### config.mk
export PLATFORM = ihp-sg13g2
export DESIGN_NAME = instr_sequencer
export DESIGN_NICKNAME = d
export VERILOG_FILES = /design/src/rtl/uc_pkg.sv /design/src/rtl/seq_watchdog.sv /design/src/rtl/instr_sequencer.sv
export SDC_FILE = /design/constraint.sdc
export NUM_CORES = 1
export LEC_CHECK = 0
export ABC_AREA = 1
export BUFFER_PORTS_ARGS = -buffer_cell sg13g2_buf_2
export CORE_ASPECT_RATIO = 2
export CORE_MARGIN = 22
export CORE_UTILIZATION = 50
export CTS_CLUSTER_SIZE = 8
export DETAILED_ROUTE_END_ITERATION = 10
export PLACE_DENSITY_LB_ADDON = 0.12
export SLEW_MARGIN = 20
export SYNTH_ARGS = -nofsm -noshare
export SYNTH_HDL_FRONTEND = slang
export SYNTH_SLANG_ARGS = --single-unit
### constraint.sdc
create_clock -name clk -period 1.45 [get_ports clk]
set_input_delay 0.145 -clock clk [delete_from_list [all_inputs] [get_ports clk]]
set_output_delay 0.145 -clock clk [all_outputs]
set_load 0.005 [all_outputs]
### src/rtl/uc_pkg.sv
// Shared definitions for the microcontroller core: opcodes, sequencer states
// and the opcode-to-unit one-hot decode used by the instruction sequencer.
package uc_pkg;

  localparam int NUM_UNITS = 7;

  localparam logic [2:0] OP_MOVI = 3'd0;
  localparam logic [2:0] OP_ADD  = 3'd1;
  localparam logic [2:0] OP_SUB  = 3'd2;
  localparam logic [2:0] OP_AND  = 3'd3;
  localparam logic [2:0] OP_OR   = 3'd4;
  localparam logic [2:0] OP_JMP  = 3'd5;
  localparam logic [2:0] OP_OUT  = 3'd6;
  localparam logic [2:0] OP_HALT = 3'd7;

  typedef enum logic [2:0] {
    ST_IDLE,
    ST_FETCH,
    ST_DECODE,
    ST_DISPATCH,
    ST_WAIT,
    ST_ADVANCE,
    ST_HALT,
    ST_FAULT
  } seq_state_t;

  // OP_HALT has no execution unit, so it maps to an all-zero mask.
  function automatic logic [NUM_UNITS-1:0] unit_onehot(input logic [2:0] op);
    logic [NUM_UNITS-1:0] mask;
    mask = '0;
    for (int i = 0; i < NUM_UNITS; i++) begin
      if (op == 3'(i)) mask[i] = 1'b1;
    end
    return mask;
  endfunction

endpackage

### src/rtl/seq_watchdog.sv
// Watchdog for the instruction sequencer: counts WAIT cycles without done and
// flags the cycle on which the count would reach TIMEOUT_CYCLES.
module seq_watchdog #(
  parameter int TIMEOUT_CYCLES = 15
) (
  input  logic clk,
  input  logic reset,
  input  logic clear,
  input  logic enable,
  output logic expired
);

  logic [7:0] count;

  always_ff @(posedge clk) begin
    if (reset || clear) begin
      count <= 8'd0;
    end else if (enable && (count != 8'hFF)) begin
      count <= count + 8'd1;
    end
  end

  // Expiry is judged on the cycle being counted, so the FSM can leave WAIT
  // on the same edge that would have made the count equal TIMEOUT_CYCLES.
  assign expired = enable && (({1'b0, count} + 9'd1) == 9'(TIMEOUT_CYCLES));

endmodule

### src/rtl/instr_sequencer.sv
// Top-level instruction sequencer: fetches and decodes one instruction word,
// dispatches exactly one execution unit and owns the program counter.
module instr_sequencer
  import uc_pkg::*;
#(
  parameter int PC_WIDTH       = 8,
  parameter int INSTR_WIDTH    = 16,
  parameter int TIMEOUT_CYCLES = 15
) (
  input  logic                   clk,
  input  logic                   reset,
  input  logic                   run,
  input  logic [INSTR_WIDTH-1:0] instr_data,
  output logic [PC_WIDTH-1:0]    pc,
  output logic [INSTR_WIDTH-1:0] ir,
  output logic [NUM_UNITS-1:0]   unit_start,
  input  logic [NUM_UNITS-1:0]   unit_done,
  input  logic [NUM_UNITS-1:0]   unit_pc_inc,
  output logic                   busy,
  output logic                   halted,
  output logic                   fault
);

  localparam logic [PC_WIDTH-1:0] PC_ONE = PC_WIDTH'(1);

  seq_state_t state, next_state;

  logic [NUM_UNITS-1:0] active_mask;
  logic [NUM_UNITS-1:0] decode_mask;
  logic [2:0]           opcode;
  logic                 active_done;
  logic                 active_pc_inc;
  logic                 wd_clear;
  logic                 wd_enable;
  logic                 wd_expired;

  assign opcode        = instr_data[INSTR_WIDTH-1 -: 3];
  assign decode_mask   = unit_onehot(opcode);
  assign active_done   = |(unit_done & active_mask);
  assign active_pc_inc = |(unit_pc_inc & active_mask);

  seq_watchdog #(
    .TIMEOUT_CYCLES(TIMEOUT_CYCLES)
  ) u_watchdog (
    .clk    (clk),
    .reset  (reset),
    .clear  (wd_clear),
    .enable (wd_enable),
    .expired(wd_expired)
  );

  always_comb begin
    next_state = state;
    wd_clear   = 1'b0;
    wd_enable  = 1'b0;
    case (state)
      ST_IDLE:     if (run) next_state = ST_FETCH;
      ST_FETCH:    next_state = ST_DECODE;
      ST_DECODE:   next_state = (opcode == OP_HALT) ? ST_HALT : ST_DISPATCH;
      ST_DISPATCH: begin
        wd_clear   = 1'b1;
        next_state = ST_WAIT;
      end
      ST_WAIT: begin
        if (active_done) begin
          next_state = ST_ADVANCE;
        end else begin
          wd_enable = 1'b1;
          if (wd_expired) next_state = ST_FAULT;
        end
      end
      ST_ADVANCE:  next_state = run ? ST_FETCH : ST_IDLE;
      ST_HALT:     next_state = ST_HALT;
      ST_FAULT:    next_state = ST_FAULT;
      default:     next_state = ST_IDLE;
    endcase
  end

  // unit_start is loaded on the DECODE->DISPATCH edge so it is high exactly
  // while the FSM sits in DISPATCH.
  always_ff @(posedge clk) begin
    if (reset) begin
      state       <= ST_IDLE;
      pc          <= '0;
      ir          <= '0;
      unit_start  <= '0;
      active_mask <= '0;
    end else begin
      state      <= next_state;
      unit_start <= '0;
      case (state)
        ST_DECODE: begin
          ir <= instr_data;
          if (next_state == ST_DISPATCH) begin
            active_mask <= decode_mask;
            unit_start  <= decode_mask;
          end
        end
        ST_WAIT:    if (active_pc_inc) pc <= pc + PC_ONE;
        ST_ADVANCE: pc <= pc + PC_ONE;
        default:    ;
      endcase
    end
  end

  // HALT and FAULT are absorbing, so the state register already holds them sticky.
  assign busy   = (state != ST_IDLE) && (state != ST_HALT) && (state != ST_FAULT);
  assign halted = (state == ST_HALT);
  assign fault  = (state == ST_FAULT);

endmodule
# == Yosys cells after proc, flatten, opt, wreduce, memory -nomap -nowiden ==
# Cells that the tools add are included.
# word_totals
register_bits,49
in_bits,33
output_inout_bits,34
wordCells,65
# classes
n_addsub,3
n_eq_ne,20
muxes,18
bitwise_logic,4
n_reduce_logical,14
# ops
op,n
3-bit equality test (second input constant),8
3-bit one-hot mux with 8 select lines,1
8-bit by 1-bit adder with 8-bit output (second input constant),2
8-bit one-hot mux with 2 select lines,1
3-bit by 2-bit equality test with 1-bit output (second input constant),5
7-bit bitwise AND,2
7-bit OR reduction,2
3-bit 2-to-1 mux,4
1-bit 2-to-1 mux,11
8-bit by 1-bit adder with 9-bit output (second input constant),1
9-bit by 4-bit equality test with 1-bit output (second input constant),1
8-bit 2-to-1 mux,1
8-bit inequality test (second input constant),1
3-bit by 1-bit equality test with 1-bit output (second input constant),2
3-bit logical NOT,2
3-bit inequality test (second input constant),2
1-bit logical AND,4
2-bit AND reduction,2
3-bit nonzero test,1
3-bit OR reduction,1
2-bit inequality test (second input constant),1
1-bit inverter,2
2-bit nonzero test,1
1-bit logical OR,1

# == Logic depth before layout (Yosys ltp) ==
# Gate-level depths: netlist of the first run.
# depth
ltp_word,11
depth_mapped,9
ltp_nobuf,9

# == Hierarchy ==
# A second synthesis of the first run with hierarchy kept.
# hier_totals
cells_unflattened,293
area_unflattened_um2,4409.0
# modules_own_cells
mod,n_inst,cells_per_inst,area_each_um2,seq_area_each_um2
instr_sequencer,1,230,3534.5,2008.5
seq_watchdog,1,63,874.5,391.9

# == Worst setup path before layout of the first run ==
# Ideal clock, no wire load.
# synth_timing
kind,reg-to-reg
start,register state[0]
end,register u_watchdog.count[3]
setup_ns,0.122
t_arrival_ns,0.856
required_time_ns,1.328
slack_ns,0.472
stages_incl_launch_ff,10
path_buffers,0
period_less_slack_ns,0.978
path_cell_list,dfrbpq_1 > inv_8 > nand2_2 > nor2_2 > nand3_1 > nor2b_2 > nand2_2 > nor2b_2 > nor2_1 > nor2_1
# synth_via
elab_chain_cells,3
elab_cells_between_ends,6
cone_classes,eq/ne: 2; mux: 2; reduce/logical: 2
# synth_rtl
item,line_no,source
from (decl),instr_sequencer.sv:26,"seq_state_t state, next_state;"
from (signal assigned),instr_sequencer.sv:89,state <= next_state;
3-bit equality test or 3-bit by 2-bit equality test with 1-bit output (tied branches),instr_sequencer.sv:56,case (state)
1-bit 2-to-1 mux,instr_sequencer.sv:56,
1-bit logical AND or 1-bit logical OR (tied branches),"seq_watchdog.sv:18, seq_watchdog.sv:16",
to (signal assigned),seq_watchdog.sv:19,count <= count + 8'd1;
to (decl),seq_watchdog.sv:13,logic [7:0] count;
# Parallel ways exist; a longest one is shown, timed or not.
# A chain may end at the register's enable or synchronous reset.

# == Worst setup path in the final report of the first run ==
# Ends and elaborated chain as after synthesis.

==> results of run 1 <==
==> cells by family (layout without fill, tap and decap cells) <==
| group | after synthesis | count (layout) |
|---|---|---|
| flip-flops | 49 | 49 |
| XOR/XNOR | 2 | 2 |
| other | 1 | 49 |
| buffers and inverters | 46 | 130 |
| AO/OA/AOI/OAI | 59 | 59 |
| AND/OR/NAND/NOR | 115 | 115 |
==> layout make-up <==
class / count / share of cell area
Inverter: 40 / 0.0435
Clock buffer: 9 / 0.0245
Sequential cell: 49 / 0.450
Timing Repair Buffer: 74 / 0.123
Clock inverter: 7 / 0.00714
Multi-Input combinational cell: 176 / 0.285
Tie cell: 49 / 0.0666
==> Yosys cell counts (2+ instances only) <==
master and instances:
dfrbpq_1 49, nand2_1 47, inv_1 38, a21oi_1 31
nor2_1 29, o21ai_1 21, nor3_1 11, a21o_1 7
nand3_1 7, nor2b_1 7, buf_1 6, nand2_2 4
nand4_1 2, nor2_2 2, nor2b_2 2
==> layer usage <==
metal | track usage | routed length [um] | vias to the layer above
Metal2 | 0.185 | 5120 | 811
Metal3 | 0.0766 | 2850 | 29
Metal5 | 0 | 0 | -
Metal4 | 0 | 132 | 0
Metal1 | - | - | 1119
==> cells in the final DEF (no fill, tap or decap), types with 2 or more instances in the layout <==
master	synthesis	layout
tiehi	1	49
o21ai_1	21	21
a21oi_1	31	31
nor2b_2	2	2
nand2_1	47	47
nor2_1	29	29
dfrbpq_1	49	49
nor3_1	11	11
nand4_1	2	2
nand3_1	7	7
buf_2	0	66
nor2_2	2	2
nand2_2	4	4
buf_4	0	9
a21o_1	7	7
inv_1	38	45
buf_1	6	8
nor2b_1	7	7
==> flip-flops by register name, indices dropped and copies added, names as in the netlist <==
register,cells
active_mask,7
unit_start,7
u_watchdog.count,8
ir,16
pc,8
state,3
==> path summary, 6_finish.rpt <==
kind	startpoint	endpoint	slack (ps)	cells past startpoint
setup / recovery	state[0]	u_watchdog.count[3]	240	9
hold / removal	reset	state[0]	90	2
setup reg to reg	state[0]	u_watchdog.count[3]	240	9
hold reg to reg	ir[13]	ir[13]	290	2
==> power breakdown <==
| group | switching [uW] | internal, uW | total [uW] |
|---|---|---|---|
| registers | 26.1 | 1910 | 1940 |
| logic | 132 | 96.7 | 229 |
| clock network | 296 | 243 | 540 |
| total | 455 | 2250 | 2700 |
==> worst max-delay path, cell delays in order (launching register included) <==
cell      delay, ps
dfrbpq_1        270
inv_8            50
nand2_2          70
nor2_2           90
nand3_1         180
nor2b_2         150
nand2_2         110
nor2b_2          70
nor2_1           40
nor2_1           50
==> metrics by stage <==
| stage | std cells | setup slack (ps) | instance area [sq um] | util |
|---|---|---|---|---|
| 6_report | 404 | 243 | 5340 | 0.646 |
| 3_3_place_gp | 388 | 288 | 5170 | 0.625 |
| 3_5_place_dp | 388 | 261 | 5170 | 0.625 |
| 5_1_grt | 404 | 105 | 5340 | 0.646 |
| 4_1_cts | 404 | 240 | 5340 | 0.646 |
| 2_1_floorplan | 320 | 472 | 4550 | - |
==> run_results.csv, run 1 <==
group,metric,value,unit
logic_synthesis,yosysTopAreaCellShare,0.571,
sta,fanout_violations,0,
global_route,antenna_found_initial,0,
power,ir_drop,5.32,mV
sta,fin_skew,5.29,ps
place,gp_congestion,0.526,
logic_synthesis,synth_comb_area_leader,"simple AND/OR/NAND/NOR gates",
logic_synthesis,ys_seq_area_frac,0.571,
floorplanning,rows,34,
floorplanning,placeableCoreArea,8270,sq um
logic_synthesis,synthMuxAreaShare,0,
logic_synthesis,yosysWarnings,1,
setup_path,critical_path.endpoint_type,"register",
sta,tns,0,ps
setup_path,critPathLaunchType,"register",
sta,hold_violations,0,
sta,slew_viol_final,0,
logic_synthesis,ys.flop_type,"dfrbpq_1",
clocking,cts_sinks,49,
sta,max_slew_margin,0.878,
clocking,cts_hold_buf,0,
cells_and_area,diodes,0,
setup_path,cp.required,1560,ps
clocking,clk_pin_slew,50,ps
clocking,post-cts-setup-buffers,0,
sta,rsz0062_at_grt,"false",
sta,finalSetupViolCount,0,
run_status,status,"complete, no violations",
floorplanning,initial_utilization,0.509,
routing,drtIter0Drc,71,
logic_synthesis,avgSynthCellArea,15.5,sq um
place,post-dp-hpwl,6810,um
routing,remaining_drc_errors,0,
place,io_buffers,66,
power,leakage,0.199,uW
routing,drt_wl_total,8100,um
clocking,post_cts_resized,0,
cells_and_area,drive_gt1_frac,0.210,
logic_synthesis,synth_compound_area_frac,0.133,
sta,tightest_slew,306,ps
cells_and_area,area_growth,26.9,%
logic_synthesis,synth_xor_area_frac,0.00690,
floorplanning,taps,0,
setup_path,crit_arrival,1320,ps
routing,num_vias,1959,
cells_and_area,n_fill_cell,472,
logic_synthesis,synthDistinctLibCells,24,
logic_synthesis,yosysTopAreaCell,"dfrbpq_1",
sta,min_period_over_period,0.832,
global_route,grt_pass1_vias,1906,
routing,drtAntennaViolNets,0,
clocking,cts_buffers,9,
worst_hold_path,hold_class,"input pin to register",
logic_synthesis,synth_cells,272,
logic_synthesis,yosys-top-cells-area,"dfrbpq_1 57%, nand2_1 8.1%, a21oi_1 6.7%, nor2_1 5.0%, inv_1 4.9%",
floorplanning,ios,67,
global_route,grt_overflow,0,
cells_and_area,multiInputGateArea,1520,sq um
logic_synthesis,synth_simple_gate_area_frac,0.222,
clocking,cts_max_path_buffers,2,
job,maxCapViolCount,0,
logic_synthesis,syn_area,4210,sq um
global_route,grt_pass1_wl,12400,um
clocking,clk_latency,230,ps
floorplanning,die-area,18900,sq um
clocking,cts_tree,"built",
clocking,htreeDepth,3,
power,p_per_area,507,nW/um^2
cells_and_area,final_nets,432,
routing,vias_per_cell,4.85,
cells_and_area,seqCellArea,2400,sq um
setup_path,worstPathMaxFanout,5,
floorplanning,die_y,174,um
logic_synthesis,synth_seq_cells,49,
floorplanning,die_w,109,um
global_route,grt_usage,0.0617,
routing,drt-pass1-iter-count,4,
routing,wl_per_cell,20.1,um
global_route,grt_start_max_net_pins,9,
setup_path,crit_type,"register to register",
power,finalPower,2700,uW
sta,hold_slack,88.8,ps
clocking,root_buffer,"buf_4",
sta,fmax,829,MHz
sta,period_needed,1210,ps
No activity file was read; power rests on OpenSTA's default activity.
==> run 2, diff against run 1 <==
==> constraint.sdc (replaced) <==
create_clock -name clk -period 1.19 [get_ports clk]
set_input_delay 0.119 -clock clk [delete_from_list [all_inputs] [get_ports clk]]
set_output_delay 0.119 -clock clk [all_outputs]
set_load 0.005 [all_outputs]
==> run 2 against run 1 <==
  * Fmax is 8.5% higher
  * Hold slack better by 2.0 ps
  * Die area stayed put
  * Clock-buffer cell count stayed put
  * Sequential share of layout area is 0.76 points lower
  * Critical path type unchanged
  * Largest power group unchanged
==> run_results.csv, run 2 (same netlist as run 1, synthesis figures left out) <==
group,metric,value,unit
sta,hold_slack,90.9,ps
setup_path,crit_arrival,1220,ps
cells_and_area,final_nets,441,
place,post-dp-hpwl,6890,um
clocking,cts_tree,"built",
clocking,root_buffer,"buf_4",
setup_path,critical_path.endpoint_type,"register",
floorplanning,placeableCoreArea,8270,sq um
global_route,grt_overflow,0,
cells_and_area,diodes,0,
sta,fmax,899,MHz
setup_path,reg2reg_from,"state[0]",
setup_path,rrSetupSlack,80,ps
routing,remaining_drc_errors,0,
cells_and_area,largest_reg_flops,16,
sta,max_slew_margin,0.884,
setup_path,crit_type,"register to register",
cells_and_area,reg.largest.list,"ir (16), pc (8), u_watchdog.count (8)",
run_status,status,"complete, no violations",
global_route,grt_pass1_wl,12200,um
sta,tightest_slew,292,ps
global_route,antenna_found_initial,0,
place,io_buffers,66,
setup_path,crit_end,"u_watchdog.count[3]",
sta,period_needed,1110,ps
cells_and_area,area_growth,29.2,%
floorplanning,die_y,174,um
power,power_frac_comb,0.088,
sta,finalSetupViolCount,0,
floorplanning,die_w,109,um
sta,slew_viol_final,0,
floorplanning,initial_utilization,0.509,
floorplanning,ios,67,
routing,drt-pass1-iter-count,4,
clocking,cts_sinks,49,
power,p_int,2750,uW
floorplanning,taps,0,
routing,vias_per_cell,4.85,
cells_and_area,mostFrequentLayoutCells,"67 x buf_2, 49 x tiehi, 48 x dfrbpq_1",
floorplanning,rows,34,
worst_hold_path,hold_class,"input pin to register",
clocking,clk_latency,230,ps
power,p_sw,551,uW
setup_path,cp.required,1300,ps
clocking,htreeDepth,3,
clocking,cts_buffers,9,
floorplanning,die-area,18900,sq um
power,leakage,0.200,uW
setup_path,worstPathMaxFanout,5,
sta,fanout_violations,0,
clocking,cts_max_path_buffers,2,
power,p_per_area,608,nW/um^2
place,dpl_cell_area,5200,sq um
power,pwr-share-seq,0.715,
sta,tns,0,ps
place,dp_slack,19.4,ps
sta,fin_skew,3.69,ps
setup_path,critPathLaunchType,"register",
clocking,clk_pin_slew,50,ps
setup_path,rr_worst_depth,9,
job,maxCapViolCount,0,
routing,drt_wl_total,8220,um
sta,hold_violations,0,
cells_and_area,top_register,"ir",
sta,setup_ws,77.3,ps
routing,drtIter0Drc,113,
setup_path,r2r-end,"u_watchdog.count[3]",
cells_and_area,design_area,5430,sq um
global_route,grt_usage,0.0606,
routing,num_vias,2002,
sta,min_period_over_period,0.935,
power,ir_drop,5.42,mV
power,swShare,0.167,
power,pwr-share-clk,0.197,
global_route,grt_start_max_net_pins,9,
routing,drtAntennaViolNets,0,
cells_and_area,drive_gt1_frac,0.220,
clocking,cts_hold_buf,0,
routing,wl_per_cell,19.9,um
power,finalPower,3300,uW
cells_and_area,n_fill_cell,432,
cells_and_area,final_common_cell,"buf_2",
setup_path,cp-startpoint,"state[0]",
place,gp_congestion,0.525,
global_route,grt_pass1_vias,1852,
==> run 2: layout make-up <==
class / count / area, sq um / area share
Sequential cell: 49 / 2400 / 0.442
Tie cell: 49 / 356 / 0.0655
Clock buffer: 9 / 131 / 0.0240
Multi-Input combinational cell: 176 / 1530 / 0.282
Timing Repair Buffer: 83 / 740 / 0.136
Clock inverter: 7 / 38.1 / 0.00701
Inverter: 40 / 232 / 0.0428
==> run 2: worst min path at each step <==
stage	from	to	slack [ps]	cells past startpoint
after detailed placement	ir[4]	ir[4]	280	2
final	instr_data[7]	ir[7]	90	3
after global routing	instr_data[0]	ir[0]	80	3
after floorplan	instr_data[13]	unit_start[3]	230	2
after CTS	instr_data[7]	ir[7]	80	3
after global placement	ir[5]	ir[5]	270	2
==> run 2: metal layers <==
layer | global-route usage | wire (um) | part of all wire
Metal2 | 0.182 | 5220 | 0.63
Metal3 | 0.0753 | 2890 | 0.35
Metal4 | 0 | 118 | 0.014
Metal5 | 0 | 0 | 0
==> run 2: per-stage QoR <==
stage,utilization,instances
after floorplan,-,320
after global placement,0.629,390
after detailed placement,0.629,390
after CTS,0.649,406
after global routing,0.657,413
final,0.657,413
==> run 2: worst max-delay path: stages (launching register included) <==
cell      delay (ps)
dfrbpq_2         240
inv_8             40
nand2_2           60
nor2_2            90
nand3_1          150
nor2b_2          150
nand2_2          110
nor2b_2           70
nor2_1            40
nor2_1            50
==> run 2: timing repair <==
action / in CTS / in global routing
resized for setup: 0 / 4
endpoints found under the setup margin: 0 / 11
setup buffers: 0 / 7
==> run 2: power by group through the flow <==
stage | sequential [uW] | clock, uW | combinational [uW]
floorplan | 2390 | 0 | 145
global placement | 2390 | 0 | 284
detailed placement | 2390 | 0 | 288
CTS | 2360 | 677 | 288
global route | 2360 | 739 | 329
finish | 2360 | 651 | 291
==> run 3, diff against run 2 <==
--- a/config.mk
+++ b/config.mk
@@ -7,7 +7,7 @@
 export LEC_CHECK = 0
 export ABC_AREA = 1
 export BUFFER_PORTS_ARGS = -buffer_cell sg13g2_buf_2
-export CORE_ASPECT_RATIO = 2
+export CORE_ASPECT_RATIO = 1.75
 export CORE_MARGIN = 22
 export CORE_UTILIZATION = 50
 export CTS_CLUSTER_SIZE = 8
==> run 3 against run 2 <==
  * Flip-flop and latch count stayed put
  * Routed wire length is 1.3% lower
  * Power hardly changed
  * Worst setup slack better by 32 ps
  * Die area is 0.90% lower
  * Clock-buffer cell count stayed put
  * Clock skew is 2.6 ps higher
  * Fmax is 3.0% higher
  * Design area is 1.1% lower
  * Combinational power is 3% lower
  * Via count is 0.40% higher
  * Critical endpoint is now u_watchdog.count[2]
  * Largest cell class unchanged
==> run_results.csv, run 3 (same netlist as run 1, synthesis figures left out) <==
group,metric,value,unit
cells_and_area,drive_gt1_frac,0.216,
floorplanning,die_w,113,um
cells_and_area,reg.largest.list,"ir (16), pc (8), u_watchdog.count (8)",
sta,fmax,926,MHz
routing,vias_per_cell,4.93,
job,maxCapViolCount,0,
setup_path,crit_buf_inv,1,
worst_hold_path,hold_class,"input pin to register",
setup_path,critical_path.cell_chain,"nand2_1 -> nand2_1 -> nor2b_1 -> nand3_1 -> nor2b_2 -> buf_1 -> a21oi_1 -> nor3_1",
cells_and_area,largest_reg_flops,16,
cells_and_area,stdcell_count,408,
sta,period_needed,1080,ps
sta,tns,0,ps
setup_path,crit_type,"register to register",
floorplanning,ios,67,
sta,finalSetupViolCount,0,
cells_and_area,mostFrequentLayoutCells,"68 x buf_2, 49 x tiehi, 48 x dfrbpq_1",
clocking,cts_max_path_buffers,2,
sta,setup_ws,110,ps
sta,max_slew_margin,0.882,
cells_and_area,design_area,5370,sq um
clocking,cts_hold_buf,0,
run_status,status,"complete, no violations",
clocking,htreeDepth,3,
routing,drt-pass1-iter-count,4,
sta,fin_skew,6.30,ps
clocking,cts_sinks,49,
power,ir_drop,5.95,mV
place,gp_congestion,0.510,
cells_and_area,top_register,"ir",
setup_path,cpLargestDelayFamily,"simple AND/OR/NAND/NOR gates",
place,dp_cells,390,
floorplanning,die_y,165,um
routing,remaining_drc_errors,0,
clocking,cts_tree,"built",
sta,hold_slack,91.0,ps
routing,wl_per_cell,19.9,um
cells_and_area,area_growth,27.7,%
setup_path,crit_arrival,1180,ps
routing,drtIter0Drc,112,
sta,tightest_slew,296,ps
setup_path,critical_path.endpoint_type,"register",
place,post-dp-hpwl,6800,um
setup_path,path_common_cell,"nand2_1",
place,io_buffers,66,
clocking,clk_pin_slew,50,ps
sta,slew_viol_final,0,
setup_path,crit_slowest_cell,"dfrbpq_1",
routing,drtAntennaViolNets,0,
floorplanning,die-area,18700,sq um
place,dpl_cell_area,5180,sq um
floorplanning,rows,31,
sta,rsz0062_at_grt,"true",
sta,min_period_over_period,0.908,
power,leakage,0.190,uW
global_route,grt_start_max_net_pins,9,
floorplanning,placeableCoreArea,8100,sq um
global_route,grt_pass1_vias,1967,
setup_path,cp_slowest_stage_delay,200,ps
floorplanning,initial_utilization,0.519,
routing,drt_wl_total,8120,um
cells_and_area,n_fill_cell,447,
cells_and_area,final_nets,436,
power,p_per_area,615,nW/um^2
place,dp_slack,46.9,ps
global_route,grt_usage,0.0626,
global_route,grt_overflow,0,
sta,fanout_violations,0,
routing,num_vias,2010,
clocking,root_buffer,"buf_4",
global_route,grt_pass1_wl,12400,um
global_route,antenna_found_initial,0,
setup_path,cp.required,1290,ps
sta,hold_violations,0,
setup_path,critPathLaunchType,"register",
clocking,clk_latency,230,ps
cells_and_area,diodes,0,
cells_and_area,final_common_cell,"buf_2",
floorplanning,taps,0,
clocking,cts_buffers,9,
setup_path,worstPathMaxFanout,3,
==> run 3: cell types whose count changed in the layout (fill, tap and decap cells not counted) <==
cell | previous run | this run
buf_8 | 1 | 0
nor2_2 | 4 | 2
nor2_1 | 27 | 29
nor2b_1 | 6 | 7
buf_2 | 67 | 68
buf_1 | 15 | 10
nor2b_2 | 3 | 2
==> run 3: worst paths after layout <==
| kind | depth (start not counted) | from | slack (ps) | endpoint |
|---|---|---|---|---|
| min reg2reg | 2 | ir[12] | 290 | ir[12] |
| min | 3 | instr_data[8] | 90 | ir[8] |
| max reg2reg | 8 | active_mask[4] | 110 | u_watchdog.count[2] |
| max | 8 | active_mask[4] | 110 | u_watchdog.count[2] |
==> run 3: final cells by class <==
cell class,count,area (sq um),area share
clock inverter,7,38.1,0.00709
multi-input combinational,176,1520,0.283
clock buffer,9,131,0.0243
tie,49,356,0.0662
inverter,40,232,0.0432
sequential,49,2400,0.447
timing repair buffer,78,689,0.128
==> run 3: report_power, final <==
part	internal, uW	switching (uW)
sequential	2330	32.4
clock	296	364
combinational	120	162
==> run 3: metal layers <==
| layer | global-route usage | wire (um) |
|---|---|---|
| Metal5 | 0 | 0 |
| Metal4 | 0 | 84 |
| Metal3 | 0.0792 | 3090 |
| Metal2 | 0.186 | 4940 |
==> run 3: repair_timing <==
action,in CTS,in global routing
resized for setup,0,3
setup buffers,0,2
setup endpoints to repair,0,13
==> run 3: through the flow <==
step | utilization | total power, uW
2_1_floorplan | - | 2530
3_3_place_gp | 0.640 | 2670
3_5_place_dp | 0.640 | 2670
4_1_cts | 0.661 | 3330
5_1_grt | 0.663 | 3420
6_report | 0.663 | 3300
==> run 3: tightest hold or removal path, stage by stage <==
cell	delay [ps]
buf_2	60
o21ai_1	80
a21oi_1	30
